`src/rtl/control_pipeline_regs_if.sv`:
```
// Control bundle between decoder/datapath and the pipeline control registers:
// ID-stage fields and hazard inputs in, per-stage EX/MEM/WB controls out.
interface control_pipeline_regs_if #(
  parameter int RD_W     = 5,
  parameter int ALU_FN_W = 3
);
  logic                stall_d;
  logic                reg_write_d;
  logic [1:0]          result_src_d;
  logic                mem_write_d;
  logic                alu_src_d;
  logic [ALU_FN_W-1:0] alu_function_d;
  logic                beq_d;
  logic                bne_d;
  logic                jump_d;
  logic                jalr_d;
  logic [RD_W-1:0]     rd_d;
  logic                zero_e;

  logic                alu_src_e;
  logic [ALU_FN_W-1:0] alu_function_e;
  logic [1:0]          pc_src_e;
  logic                flush_d;
  logic                result_src_e_load;
  logic [RD_W-1:0]     rd_e;
  logic                reg_write_m;
  logic                mem_write_m;
  logic [1:0]          result_src_m;
  logic [RD_W-1:0]     rd_m;
  logic                reg_write_w;
  logic [1:0]          result_src_w;
  logic [RD_W-1:0]     rd_w;

  modport master (
    output stall_d, reg_write_d, result_src_d, mem_write_d, alu_src_d,
           alu_function_d, beq_d, bne_d, jump_d, jalr_d, rd_d, zero_e,
    input  alu_src_e, alu_function_e, pc_src_e, flush_d, result_src_e_load,
           rd_e, reg_write_m, mem_write_m, result_src_m, rd_m,
           reg_write_w, result_src_w, rd_w
  );

  modport slave (
    input  stall_d, reg_write_d, result_src_d, mem_write_d, alu_src_d,
           alu_function_d, beq_d, bne_d, jump_d, jalr_d, rd_d, zero_e,
    output alu_src_e, alu_function_e, pc_src_e, flush_d, result_src_e_load,
           rd_e, reg_write_m, mem_write_m, result_src_m, rd_m,
           reg_write_w, result_src_w, rd_w
  );
endinterface

```
`src/rtl/control_pipeline_regs.sv`:
```
// ID/EX, EX/MEM, MEM/WB control registers with branch/jump resolution in EX.
// Latency: ID->EX 1, ->MEM 2, ->WB 3 cycles; pc_src_e/flush_d combinational from EX.
// No backpressure: stall or taken transfer loads a bubble into EX, later stages always advance.
module control_pipeline_regs #(
  parameter int RD_W     = 5,
  parameter int ALU_FN_W = 3
) (
  input logic                   clk,
  input logic                   rst,
  control_pipeline_regs_if.slave bus
);

  typedef struct packed {
    logic                reg_write;
    logic [1:0]          result_src;
    logic                mem_write;
    logic                alu_src;
    logic [ALU_FN_W-1:0] alu_function;
    logic                beq;
    logic                bne;
    logic                jump;
    logic                jalr;
    logic [RD_W-1:0]     rd;
  } ex_t;

  typedef struct packed {
    logic            reg_write;
    logic            mem_write;
    logic [1:0]      result_src;
    logic [RD_W-1:0] rd;
  } mem_t;

  typedef struct packed {
    logic            reg_write;
    logic [1:0]      result_src;
    logic [RD_W-1:0] rd;
  } wb_t;

  ex_t  ex_q, ex_nxt;
  mem_t mem_q;
  wb_t  wb_q;
  logic taken_e;
  logic bubble;

  // beq and bne together evaluate as an OR, i.e. always taken
  always_comb begin
    taken_e = ex_q.jump | ex_q.jalr
            | (ex_q.beq & bus.zero_e)
            | (ex_q.bne & ~bus.zero_e);
    bubble  = bus.stall_d | taken_e;

    ex_nxt = '0;
    if (!bubble) begin
      ex_nxt.reg_write    = bus.reg_write_d & (bus.rd_d != '0);
      ex_nxt.result_src   = bus.result_src_d;
      ex_nxt.mem_write    = bus.mem_write_d;
      ex_nxt.alu_src      = bus.alu_src_d;
      ex_nxt.alu_function = bus.alu_function_d;
      ex_nxt.beq          = bus.beq_d;
      ex_nxt.bne          = bus.bne_d;
      ex_nxt.jump         = bus.jump_d;
      ex_nxt.jalr         = bus.jalr_d;
      ex_nxt.rd           = bus.rd_d;
    end
  end

  always_ff @(posedge clk or posedge rst) begin
    if (rst) begin
      ex_q  <= '0;
      mem_q <= '0;
      wb_q  <= '0;
    end else begin
      ex_q             <= ex_nxt;
      mem_q.reg_write  <= ex_q.reg_write;
      mem_q.mem_write  <= ex_q.mem_write;
      mem_q.result_src <= ex_q.result_src;
      mem_q.rd         <= ex_q.rd;
      wb_q.reg_write   <= mem_q.reg_write;
      wb_q.result_src  <= mem_q.result_src;
      wb_q.rd          <= mem_q.rd;
    end
  end

  assign bus.pc_src_e          = ex_q.jalr ? 2'b10 : (taken_e ? 2'b01 : 2'b00);
  assign bus.flush_d           = taken_e;
  assign bus.alu_src_e         = ex_q.alu_src;
  assign bus.alu_function_e    = ex_q.alu_function;
  assign bus.result_src_e_load = (ex_q.result_src == 2'b01);
  assign bus.rd_e              = ex_q.rd;
  assign bus.reg_write_m       = mem_q.reg_write;
  assign bus.mem_write_m       = mem_q.mem_write;
  assign bus.result_src_m      = mem_q.result_src;
  assign bus.rd_m              = mem_q.rd;
  assign bus.reg_write_w       = wb_q.reg_write;
  assign bus.result_src_w      = wb_q.result_src;
  assign bus.rd_w              = wb_q.rd;

endmodule

```
`src/flat_wrapper.sv`:
```
// flat-port wrapper written by rule: the top's interface ports become plain ports
module control_pipeline_regs_flat 
#(
  parameter int RD_W     = 5,
  parameter int ALU_FN_W = 3
)
  (clk, rst, bus_stall_d, bus_reg_write_d, bus_result_src_d, bus_mem_write_d, bus_alu_src_d, bus_alu_function_d, bus_beq_d, bus_bne_d, bus_jump_d, bus_jalr_d, bus_rd_d, bus_zero_e, bus_alu_src_e, bus_alu_function_e, bus_pc_src_e, bus_flush_d, bus_result_src_e_load, bus_rd_e, bus_reg_write_m, bus_mem_write_m, bus_result_src_m, bus_rd_m, bus_reg_write_w, bus_result_src_w, bus_rd_w);
  control_pipeline_regs_if #(.RD_W(RD_W), .ALU_FN_W(ALU_FN_W)) bus_i ();
  input logic clk;
  input logic rst;
  input wire logic [$bits(bus_i.stall_d)-1:0] bus_stall_d;
  input wire logic [$bits(bus_i.reg_write_d)-1:0] bus_reg_write_d;
  input wire logic [$bits(bus_i.result_src_d)-1:0] bus_result_src_d;
  input wire logic [$bits(bus_i.mem_write_d)-1:0] bus_mem_write_d;
  input wire logic [$bits(bus_i.alu_src_d)-1:0] bus_alu_src_d;
  input wire logic [$bits(bus_i.alu_function_d)-1:0] bus_alu_function_d;
  input wire logic [$bits(bus_i.beq_d)-1:0] bus_beq_d;
  input wire logic [$bits(bus_i.bne_d)-1:0] bus_bne_d;
  input wire logic [$bits(bus_i.jump_d)-1:0] bus_jump_d;
  input wire logic [$bits(bus_i.jalr_d)-1:0] bus_jalr_d;
  input wire logic [$bits(bus_i.rd_d)-1:0] bus_rd_d;
  input wire logic [$bits(bus_i.zero_e)-1:0] bus_zero_e;
  output wire logic [$bits(bus_i.alu_src_e)-1:0] bus_alu_src_e;
  output wire logic [$bits(bus_i.alu_function_e)-1:0] bus_alu_function_e;
  output wire logic [$bits(bus_i.pc_src_e)-1:0] bus_pc_src_e;
  output wire logic [$bits(bus_i.flush_d)-1:0] bus_flush_d;
  output wire logic [$bits(bus_i.result_src_e_load)-1:0] bus_result_src_e_load;
  output wire logic [$bits(bus_i.rd_e)-1:0] bus_rd_e;
  output wire logic [$bits(bus_i.reg_write_m)-1:0] bus_reg_write_m;
  output wire logic [$bits(bus_i.mem_write_m)-1:0] bus_mem_write_m;
  output wire logic [$bits(bus_i.result_src_m)-1:0] bus_result_src_m;
  output wire logic [$bits(bus_i.rd_m)-1:0] bus_rd_m;
  output wire logic [$bits(bus_i.reg_write_w)-1:0] bus_reg_write_w;
  output wire logic [$bits(bus_i.result_src_w)-1:0] bus_result_src_w;
  output wire logic [$bits(bus_i.rd_w)-1:0] bus_rd_w;
  assign bus_i.stall_d = bus_stall_d;
  assign bus_i.reg_write_d = bus_reg_write_d;
  assign bus_i.result_src_d = bus_result_src_d;
  assign bus_i.mem_write_d = bus_mem_write_d;
  assign bus_i.alu_src_d = bus_alu_src_d;
  assign bus_i.alu_function_d = bus_alu_function_d;
  assign bus_i.beq_d = bus_beq_d;
  assign bus_i.bne_d = bus_bne_d;
  assign bus_i.jump_d = bus_jump_d;
  assign bus_i.jalr_d = bus_jalr_d;
  assign bus_i.rd_d = bus_rd_d;
  assign bus_i.zero_e = bus_zero_e;
  assign bus_alu_src_e = bus_i.alu_src_e;
  assign bus_alu_function_e = bus_i.alu_function_e;
  assign bus_pc_src_e = bus_i.pc_src_e;
  assign bus_flush_d = bus_i.flush_d;
  assign bus_result_src_e_load = bus_i.result_src_e_load;
  assign bus_rd_e = bus_i.rd_e;
  assign bus_reg_write_m = bus_i.reg_write_m;
  assign bus_mem_write_m = bus_i.mem_write_m;
  assign bus_result_src_m = bus_i.result_src_m;
  assign bus_rd_m = bus_i.rd_m;
  assign bus_reg_write_w = bus_i.reg_write_w;
  assign bus_result_src_w = bus_i.result_src_w;
  assign bus_rd_w = bus_i.rd_w;
  control_pipeline_regs #(.RD_W(RD_W), .ALU_FN_W(ALU_FN_W)) u_core (.clk(clk), .rst(rst), .bus(bus_i));
endmodule
```
`config.mk`:
```
export PLATFORM = asap7
export DESIGN_NAME = control_pipeline_regs_flat
export DESIGN_NICKNAME = d
export VERILOG_FILES = /design/src/rtl/control_pipeline_regs_if.sv /design/src/rtl/control_pipeline_regs.sv /design/src/flat_wrapper.sv
export SDC_FILE = /design/constraint.sdc
export NUM_CORES = 1
export LEC_CHECK = 0
export ABC_AREA = 1
export BUFFER_PORTS_ARGS = -buffer_cell BUFx2_ASAP7_75t_R
export CORE_ASPECT_RATIO = 0.5
export CORE_MARGIN = 1
export CORE_UTILIZATION = 40
export CORNER = WC
export DETAILED_ROUTE_END_ITERATION = 6
export GPL_ROUTABILITY_DRIVEN = 1
export HOLD_SLACK_MARGIN = 10.0
export PLACE_DENSITY = 0.63
export REMOVE_ABC_BUFFERS = 1
export SYNTH_ARGS = -nofsm -noshare
export SYNTH_HDL_FRONTEND = slang
export SYNTH_SLANG_ARGS = --single-unit
```
`constraint.sdc`:
```
# times in ps, capacitances in fF
create_clock -name clk -period 550 [get_ports clk]
set_input_delay 55 -clock clk [delete_from_list [all_inputs] [get_ports clk]]
set_output_delay 55 -clock clk [all_outputs]
set_load 3 [all_outputs]
```
==> flow_summary.json, run 1 <==
{
  "crit_buf_inv": 1,
  "cts_buffer_depth": 2,
  "rr_worst_depth": 4,
  "netlist_instances": 123,
  "crit_chain": "NAND2x2, NOR2x2, NAND2x1, AND2x2, BUFx2",
  "place_ws_ps": 214,
  "seq_area_frac_synth_pct": 65.9,
  "slew_headroom_pct": 28.7,
  "crit_required_ps": 495,
  "start_kind": "register",
  "status": "finished, final reports clean",
  "drc": 0,
  "irDropWorstVdd_uv": 1430,
  "cts_tree": "done",
  "switching_share_pct": 32.0,
  "rsz0062_at_grt": "no",
  "cpPeakStageDelay_ps": 119,
  "clock_latency_ps": 75,
  "avgSynthCellArea_sq_um": 0.159,
  "grt_pass1_vias": 1190,
  "hp-class": "input port to asynchronous set/reset pin",
  "crit_slowest_cell": "DFFASRHQNx1",
  "num-nets-final": 241,
  "period_minus_slack_ps": 398,
  "route.vias.total": 1082,
  "rr_startpoint": "u_core.ex_q[5]",
  "endpoint_kind": "output pin",
  "io_buffers": 50,
  "die_w_microns": 11.9,
  "synthToLayoutAreaGrowth_pct": 37.3,
  "tightest_slew_ps": 228,
  "globalplace.congestion": 0.494,
  "core_sq_um": 47.8,
  "p_comb_share_pct": 22.8,
  "track_usage_pct": 4.43,
  "yosysWarnings": 1,
  "crit_arrival_ps": 343,
  "htreeDepth": 2,
  "p_int_mw": 0.0713,
  "cp_top_family": "flip-flops",
  "wl_microns": 260,
  "hold_viol": 0,
  "grt_max_degree": 35,
  "drive_above_1_share_pct": 41.2,
  "initial_utilization_pct": 40.9,
  "power_switching_mw": 0.0337,
  "setup_viol_count_final": 0,
  "hpwl_microns": 210,
  "finalPower_mw": 0.105,
  "critPathKind": "register to output pin",
  "io_pins": 51,
  "numClockSinks": 34,
  "die-area_sq_um": 82.5,
  "detail-route-antenna-nets": 0,
  "path_max_fanout": 3,
  "overflow": 0,
  "ys_ff_latch": 34,
  "cts_root_buf": "BUFx2",
  "synth_cell_types": 13,
  "rrSetupSlack_ps": 206,
  "rows": 18,
  "grt_pass1_wl_microns": 455,
  "first_iter_violations": 17,
  "clk_pin_slew_ps": 46,
  "finalSetupTns_ps": 0,
  "powerDensity_nw_per_um2": 3920,
  "max_freq_mhz": 2510,
  "drt-wirelength-per-cell_microns": 1.01,
  "power_leakage_nw": 235,
  "worst_r2r_endpoint": "u_core.bus.rd_e[3]",
  "finClkSkew_ps": 6.52,
  "finalMaxSlewViolations": 0,
  "p_clk_share_pct": 35.1,
  "final_common_cell": "BUFx2",
  "diodes": 0,
  "drv_cap": 0,
  "cts_buffers": 5,
  "synth.cell_area_sq_um": 19.6,
  "vias_per_cell": 4.21,
  "dr.pass1.iters": 2,
  "most-common-layout-cells": "BUFx2 (73), INVx1 (49), DFFASRHQNx1 (34), TIEHIx1 (34), NOR2x2 (12)",
  "die_h_microns": 6.94,
  "setup_ws_ps": 152,
  "period_share_pct": 72.4,
  "nFillCells": 297,
  "power_frac_seq_pct": 42.1
}
[area by class of cell]
type	instances	area, sq um	share of cell area [%]
Sequential cell	34	12.9	48.0
Tie cell	34	1.49	5.54
Multi-Input combinational cell	28	3.51	13.1
Timing Repair Buffer	67	4.88	18.2
Clock buffer	8	0.816	3.04
Inverter	50	2.20	8.20
Tap cell	36	1.05	3.91
[through the flow]
step                      instances  hold WS (ps)  instance area (sq um)  util, %
after global routing            257          20.6                   26.8     56.2
after CTS                       257          22.4                   26.8     56.2
after global placement          232          68.8                   24.8     51.9
final                           257          24.6                   26.8     56.2
after detailed placement        232          67.9                   24.8     51.9
after floorplan                 146          57.2                   20.1        -
[registers in the layout, indices dropped and copies added (netlist names)]
signal	count
u_core.bus.result_src_m	2
u_core.bus.mem_write_m	1
u_core.bus.rd_m	5
u_core.bus.rd_w	5
u_core.bus.alu_function_e	3
u_core.bus.reg_write_m	1
u_core.bus.rd_e	5
u_core.bus.result_src_w	2
u_core.ex_q	8
u_core.bus.alu_src_e	1
u_core.bus.reg_write_w	1
[cells in the mapped netlist]
master / instances / area share, %
AND2x2: 1 / 0.45
BUFx12f: 1 / 1.3
BUFx2: 9 / 3.4
DFFASRHQNx1: 34 / 66
INVx1: 50 / 11
NAND2x1: 3 / 1.3
NAND2x2: 1 / 0.75
NAND3x1: 1 / 0.82
NAND3x2: 1 / 1.5
NOR2x1: 8 / 3.6
NOR2x2: 12 / 8.9
OAI21x1: 1 / 0.60
TIEHIx1: 1 / 0.22
[worst register-to-register path: stages, from the launching register on]
cell and delay [ps]:
DFFASRHQNx1 119, NAND2x2 30, NOR2x2 27, NAND3x2 108
NOR2x1 49
[what timing repair did]
item	in CTS	in global routing
hold buffers	17	0
resized for setup	0	0
endpoints found under the hold margin	17	0
setup buffers	0	0
[routing by layer]
metal	share of wire [%]	vias to the layer above	routed length, microns	GRT usage (%)
M1	-	469	-	-
M2	29	508	75	7.40
M3	47	64	123	8.34
M4	12	41	31	2.82
M5	12	0	30	3.71
M6	0	0	0	0
M7	0	-	0	0
[power groups by stage]
stage / logic, mW / clock network, mW / registers (mW)
finish: 0.0240 / 0.0370 / 0.0443
global route: 0.0255 / 0.0398 / 0.0444
CTS: 0.0243 / 0.0379 / 0.0443
detailed placement: 0.0227 / 0 / 0.0455
global placement: 0.0226 / 0 / 0.0455
floorplan: 0.0153 / 0 / 0.0454
[cells by family (layout without fill, tap and decap cells)]
family / Yosys count / after routing / synth area share, %
AOI/OAI and AO/OA: 1 / 1 / 0.597
buffers and inverters: 60 / 125 / 15.9
DFF: 34 / 34 / 65.9
other: 1 / 34 / 0.224
and+or+nand+nor: 27 / 27 / 17.4
[how the worst max path moves through the flow]
stage                              start  slack (ps)            endpoint  cells after the start
after floorplan           u_core.ex_q[5]         231  u_core.bus.rd_e[0]                      4
after global routing      u_core.ex_q[5]         133     bus_pc_src_e[0]                      5
after detailed placement  u_core.ex_q[5]         214  u_core.bus.rd_e[0]                      4
after CTS                 u_core.ex_q[5]         147     bus_pc_src_e[0]                      5
after global placement    u_core.ex_q[5]         220      u_core.ex_q[5]                      4
final                     u_core.ex_q[5]         152     bus_pc_src_e[0]                      5
(Power assumes the default switching activity.)
==> run 2, diff against run 1 <==
- clock period: 550 -> 380 ps (I/O delays scaled with it)
==> run 2 against run 1 <==
Compared with the run above: combinational power grew 55%; largest power group unchanged; flip-flop and latch count unchanged; non-clock buffer count is 15 higher; register-to-register slack worse by 150 ps; core utilization up 2.4 points; power is 49% higher.
==> flow_summary.json, run 2 (synthesis results as in run 1) <==
{
  "status": "finished, final reports clean",
  "clock_latency_ps": 77,
  "p_int_mw": 0.106,
  "die_h_microns": 6.94,
  "drc": 0,
  "endpoint_kind": "output pin",
  "synthToLayoutAreaGrowth_pct": 43.2,
  "whs_path_depth": 4,
  "cts_root_buf": "BUFx2",
  "cpPeakStageDelay_ps": 114,
  "core_sq_um": 47.8,
  "final_common_cell": "BUFx2",
  "detail-route-antenna-nets": 0,
  "cts_buffer_depth": 2,
  "most-common-layout-cells": "BUFx2 (85), INVx1 (49), DFFASRHQNx1 (34), TIEHIx1 (34), NOR2x2 (12)",
  "crit_chain": "NAND2x2, NOR2x2, NAND2x1, AND2x2, BUFx3",
  "nFillCells": 281,
  "route.vias.total": 1169,
  "crit_arrival_ps": 325,
  "irDropWorstVdd_uv": 2050,
  "grt_pass1_vias": 1236,
  "path_max_fanout": 2,
  "setup_viol_count_final": 0,
  "power_leakage_nw": 252,
  "p_comb_share_pct": 23.6,
  "rows": 18,
  "io_pins": 51,
  "top_register": "u_core.ex_q",
  "finClkSkew_ps": 8.12,
  "die_w_microns": 11.9,
  "die-area_sq_um": 82.5,
  "powerDensity_nw_per_um2": 5610,
  "hp-class": "input port to register",
  "critPathKind": "register to output pin",
  "period_minus_slack_ps": 363,
  "io_buffers": 50,
  "drive_above_1_share_pct": 44.9,
  "p_clk_share_pct": 35.6,
  "drv_cap": 0,
  "rr_worst_depth": 6,
  "power_switching_mw": 0.0512,
  "crit_required_ps": 342,
  "diodes": 0,
  "initial_utilization_pct": 40.9,
  "wl_microns": 277,
  "largest_register_ffs": 8,
  "first_iter_violations": 24,
  "overflow": 0,
  "switching_share_pct": 32.6,
  "slew_headroom_pct": 32.4,
  "clk_pin_slew_ps": 49,
  "rsz0062_at_grt": "no",
  "vias_per_cell": 4.30,
  "finalMaxSlewViolations": 0,
  "place_ws_ps": 80.2,
  "grt_pass1_wl_microns": 477,
  "htreeDepth": 2,
  "period_share_pct": 95.5,
  "hold_viol": 0,
  "num-nets-final": 256,
  "hpwl_microns": 216,
  "grt_max_degree": 35,
  "start_kind": "register",
  "cts_buffers": 5,
  "track_usage_pct": 4.66,
  "finalSetupTns_ps": 0,
  "numClockSinks": 34,
  "globalplace.congestion": 0.488,
  "cts_tree": "done",
  "max_freq_mhz": 2760,
  "setup_ws_ps": 17.2,
  "dr.pass1.iters": 4,
  "drt-wirelength-per-cell_microns": 1.02,
  "power_frac_seq_pct": 40.8,
  "crit_slowest_cell": "DFFASRHQNx1",
  "tightest_slew_ps": 216
}
[run 2: cell count changes in the layout (fill, tap and decap cells not counted)]
cell	before	now
BUFx2	73	85
BUFx3	0	2
BUFx8	1	0
BUFx10	1	2
INVx3	0	1
[run 2: area by class of cell]
class	count	area (sq um)	share of cell area, %
tie	34	1.49	5.31
multi-input combinational	28	3.51	12.6
sequential	34	12.9	46.0
timing repair buffer	82	6.01	21.5
clock buffer	7	0.773	2.76
inverter	50	2.20	7.86
clock inverter	1	0.0729	0.260
tap	36	1.05	3.75
[run 2: power by group through the flow]
stage | Clock (mW) | Sequential (mW) | Combinational [mW]
global placement | 0 | 0.0658 | 0.0327
finish | 0.0559 | 0.0641 | 0.0371
floorplan | 0 | 0.0657 | 0.0221
global route | 0.0590 | 0.0643 | 0.0393
detailed placement | 0 | 0.0659 | 0.0331
CTS | 0.0569 | 0.0641 | 0.0366
[run 2: per-stage QoR]
stage	std cells	instance area (sq um)	hold WS (ps)	utilization [%]	power, mW
after CTS	268	27.7	10.8	58.0	0.158
after global routing	272	28.0	11.1	58.6	0.163
after global placement	234	24.9	68.5	52.2	0.0985
after detailed placement	234	24.9	69.0	52.2	0.0990
after floorplan	146	20.1	40.2	-	0.0878
final	272	28.0	12.1	58.6	0.157
[run 2: final timing paths]
path	startpoint	endpoint	slack, ps
worst max-delay path	u_core.ex_q[5]	bus_pc_src_e[0]	17
worst min-delay path	bus_alu_src_d	u_core.bus.alu_src_e	12
worst max register to register	u_core.ex_q[5]	u_core.bus.rd_e[4]	52
worst min register to register	u_core.ex_q[13]	u_core.bus.mem_write_m	60
max in group asynchronous	rst	u_core.ex_q[7]	291
min in group asynchronous	rst	u_core.bus.result_src_w[0]	30
[run 2: layer usage]
metal	track usage (%)	wire length [microns]	part of all wire, %	vias to the layer above
M1	-	-	-	499
M2	7.26	73	26	571
M3	9.56	146	53	59
M4	2.62	26	9.4	40
M5	3.76	30	11	0
M6	0	0	0	0
M7	0	0	0	-
[run 2: critical path, delay by kind of cell (launching register included)]
kind / cells / cell delay [ps]
flops: 1 / 114
buf+inv: 1 / 29
simple gates: 4 / 106
[run 2: repair_timing]
item,CTS,global route
pin swaps,0,3
endpoints found under the hold margin,35,3
endpoints found under the setup margin,1,1
setup buffers,1,1
hold buffers,25,3
gates resized for setup,0,1
==> run 3, diff against run 2 <==
==> constraint.sdc (replaced) <==
# times in ps, capacitances in fF
create_clock -name clk -period 380 [get_ports clk]
set_input_delay 76 -clock clk [delete_from_list [all_inputs] [get_ports clk]]
set_output_delay 76 -clock clk [all_outputs]
set_load 3 [all_outputs]
==> run 3 against run 2 <==
Compared with the run above: the flow now finishes with violations (setup timing); via count shrank 9.9%; critical path depth did not move; register-to-register slack better by 4 ps; clock skew is 1.6 ps lower; worst setup slack got worse by 32 ps; die area did not move; routed wire length down 7.9%; clock power shrank 2%; non-clock buffer count is 29 lower; sequential share of layout area grew 3.6 points; power decreased by 2.9%; combinational power is 9.2% lower; largest power group unchanged.
==> flow_summary.json, run 3 (synthesis results as in run 1) <==
{
  "status": "finished, violations left",
  "violations": "setup timing",
  "place_area_sq_um": 24.9,
  "endpoint_kind": "output pin",
  "final_util_pct": 54.3,
  "drt-wirelength-per-cell_microns": 1.05,
  "period_share_pct": 104,
  "start_kind": "register",
  "irDropWorstVdd_uv": 1710,
  "hold_viol": 0,
  "wl_m2_microns": 71,
  "numClockSinks": 34,
  "crit_required_ps": 304,
  "setup_viol_count_final": 1,
  "die-area_sq_um": 82.5,
  "period_minus_slack_ps": 395,
  "drive_above_1_share_pct": 37.2,
  "finClkSkew_ps": 6.52,
  "io_buffers": 50,
  "io_pins": 51,
  "path_max_fanout": 2,
  "setup_ws_ps": -15.0,
  "power_leakage_nw": 226,
  "top_register": "u_core.ex_q",
  "rows": 18,
  "rsz0062_at_grt": "yes",
  "hold_ws_ps": 20.0,
  "hp-class": "input port to register",
  "most-common-layout-cells": "BUFx2 (56), INVx1 (49), DFFASRHQNx1 (34), TIEHIx1 (34), NOR2x2 (12)",
  "wl_m4_microns": 29,
  "tightest_slew_ps": 218,
  "initial_utilization_pct": 40.9,
  "core_sq_um": 47.8,
  "die_h_microns": 6.94,
  "nFillCells": 261,
  "critPathKind": "register to output pin",
  "die_w_microns": 11.9,
  "final_common_cell": "BUFx2",
  "vias_per_cell": 4.33,
  "globalplace.congestion": 0.497,
  "top_layer": "M5",
  "synthToLayoutAreaGrowth_pct": 32.7,
  "wl_microns": 255,
  "first_iter_violations": 24,
  "cts_tree": "done",
  "detail-route-antenna-nets": 0,
  "num-nets-final": 227,
  "drv_cap": 0,
  "clock_latency_ps": 77,
  "overflow": 0,
  "largest_register_ffs": 8,
  "crit_arrival_ps": 319,
  "cts_buffer_depth": 2,
  "dr.pass1.iters": 2,
  "grt_pass1_vias": 1182,
  "drc": 0,
  "design_area_sq_um": 26.0,
  "finalPower_mw": 0.152,
  "cts_hold_buf": 0,
  "hpwl_microns": 205,
  "finalMaxSlewViolations": 0,
  "powerDensity_nw_per_um2": 5880,
  "seqCellArea_sq_um": 12.9,
  "cts_root_buf": "BUFx2",
  "diodes": 0,
  "clk_pin_slew_ps": 47,
  "grt_max_degree": 35,
  "route.vias.total": 1053,
  "max_freq_mhz": 2530,
  "slew_headroom_pct": 31.8,
  "m3WireLength_microns": 122,
  "grt_pass1_wl_microns": 454,
  "multi_input_area_sq_um": 3.51,
  "cts_buffers": 5,
  "track_usage_pct": 4.42,
  "htreeDepth": 2
}
run 3: cell count changes in the layout (fill, tap and decap cells not counted):
cell    change
BUFx8       +1
BUFx2      -29
INVx4       +1
BUFx10      -1
INVx3       -1
BUFx3       -2
BUFx6f      +1
BUFx5       +1
run 3: where the power goes:
group	total (mW)	internal (mW)	switching, mW
Combinational	0.0337	0.0125	0.0211
Clock	0.0548	0.0271	0.0277
Sequential	0.0640	0.0620	0.00194
run 3: cell type report:
cell class                      instances  share of cell area, %
Clock inverter                          1                  0.337
Tie cell                               34                   5.73
Inverter                               50                   8.48
Tap cell                               36                   4.04
Timing Repair Buffer                   53                   15.3
Clock buffer                            7                   2.87
Sequential cell                        34                   49.7
Multi-Input combinational cell         28                   13.5
run 3: stage by stage:
| step | setup TNS [ps] | worst slack, ps | instances |
|---|---|---|---|
| global placement | 0 | 55.7 | 233 |
| finish | -15.0 | -15.0 | 243 |
| global route | -37.6 | -29.4 | 243 |
| floorplan | 0 | 56.7 | 146 |
| detailed placement | 0 | 50.4 | 233 |
| CTS | -22.7 | -21.4 | 243 |
run 3: layer usage:
metal | vias up | global-route usage (%)
M5 | 0 | 3.76
M3 | 64 | 8.99
M6 | 0 | 0
M4 | 37 | 2.72
M7 | - | 0
M2 | 511 | 6.58
M1 | 441 | -
run 3: worst paths after layout:
kind	start	end	slack, ps	cells after the start
min in group asynchronous	rst	u_core.bus.rd_w[3]	42	2
hold reg to reg	u_core.ex_q[16]	u_core.bus.reg_write_m	60	1
setup / recovery	u_core.ex_q[5]	bus_pc_src_e[0]	-15	5
max in group asynchronous	rst	u_core.ex_q[5]	279	2
setup reg to reg	u_core.ex_q[5]	u_core.bus.rd_e[1]	57	6
hold / removal	bus_reg_write_d	u_core.ex_q[16]	20	3
run 3: timing repair:
action,CTS,global route
setup endpoints to repair,2,2
pin swaps,3,1
resized for setup,2,0
setup buffers,2,0
run 3: critical path: stages (launching register included):
cell         delay (ps)
DFFASRHQNx1         115
NAND2x2              29
NOR2x2               19
NAND2x1              19
AND2x2               34
BUFx6f               25
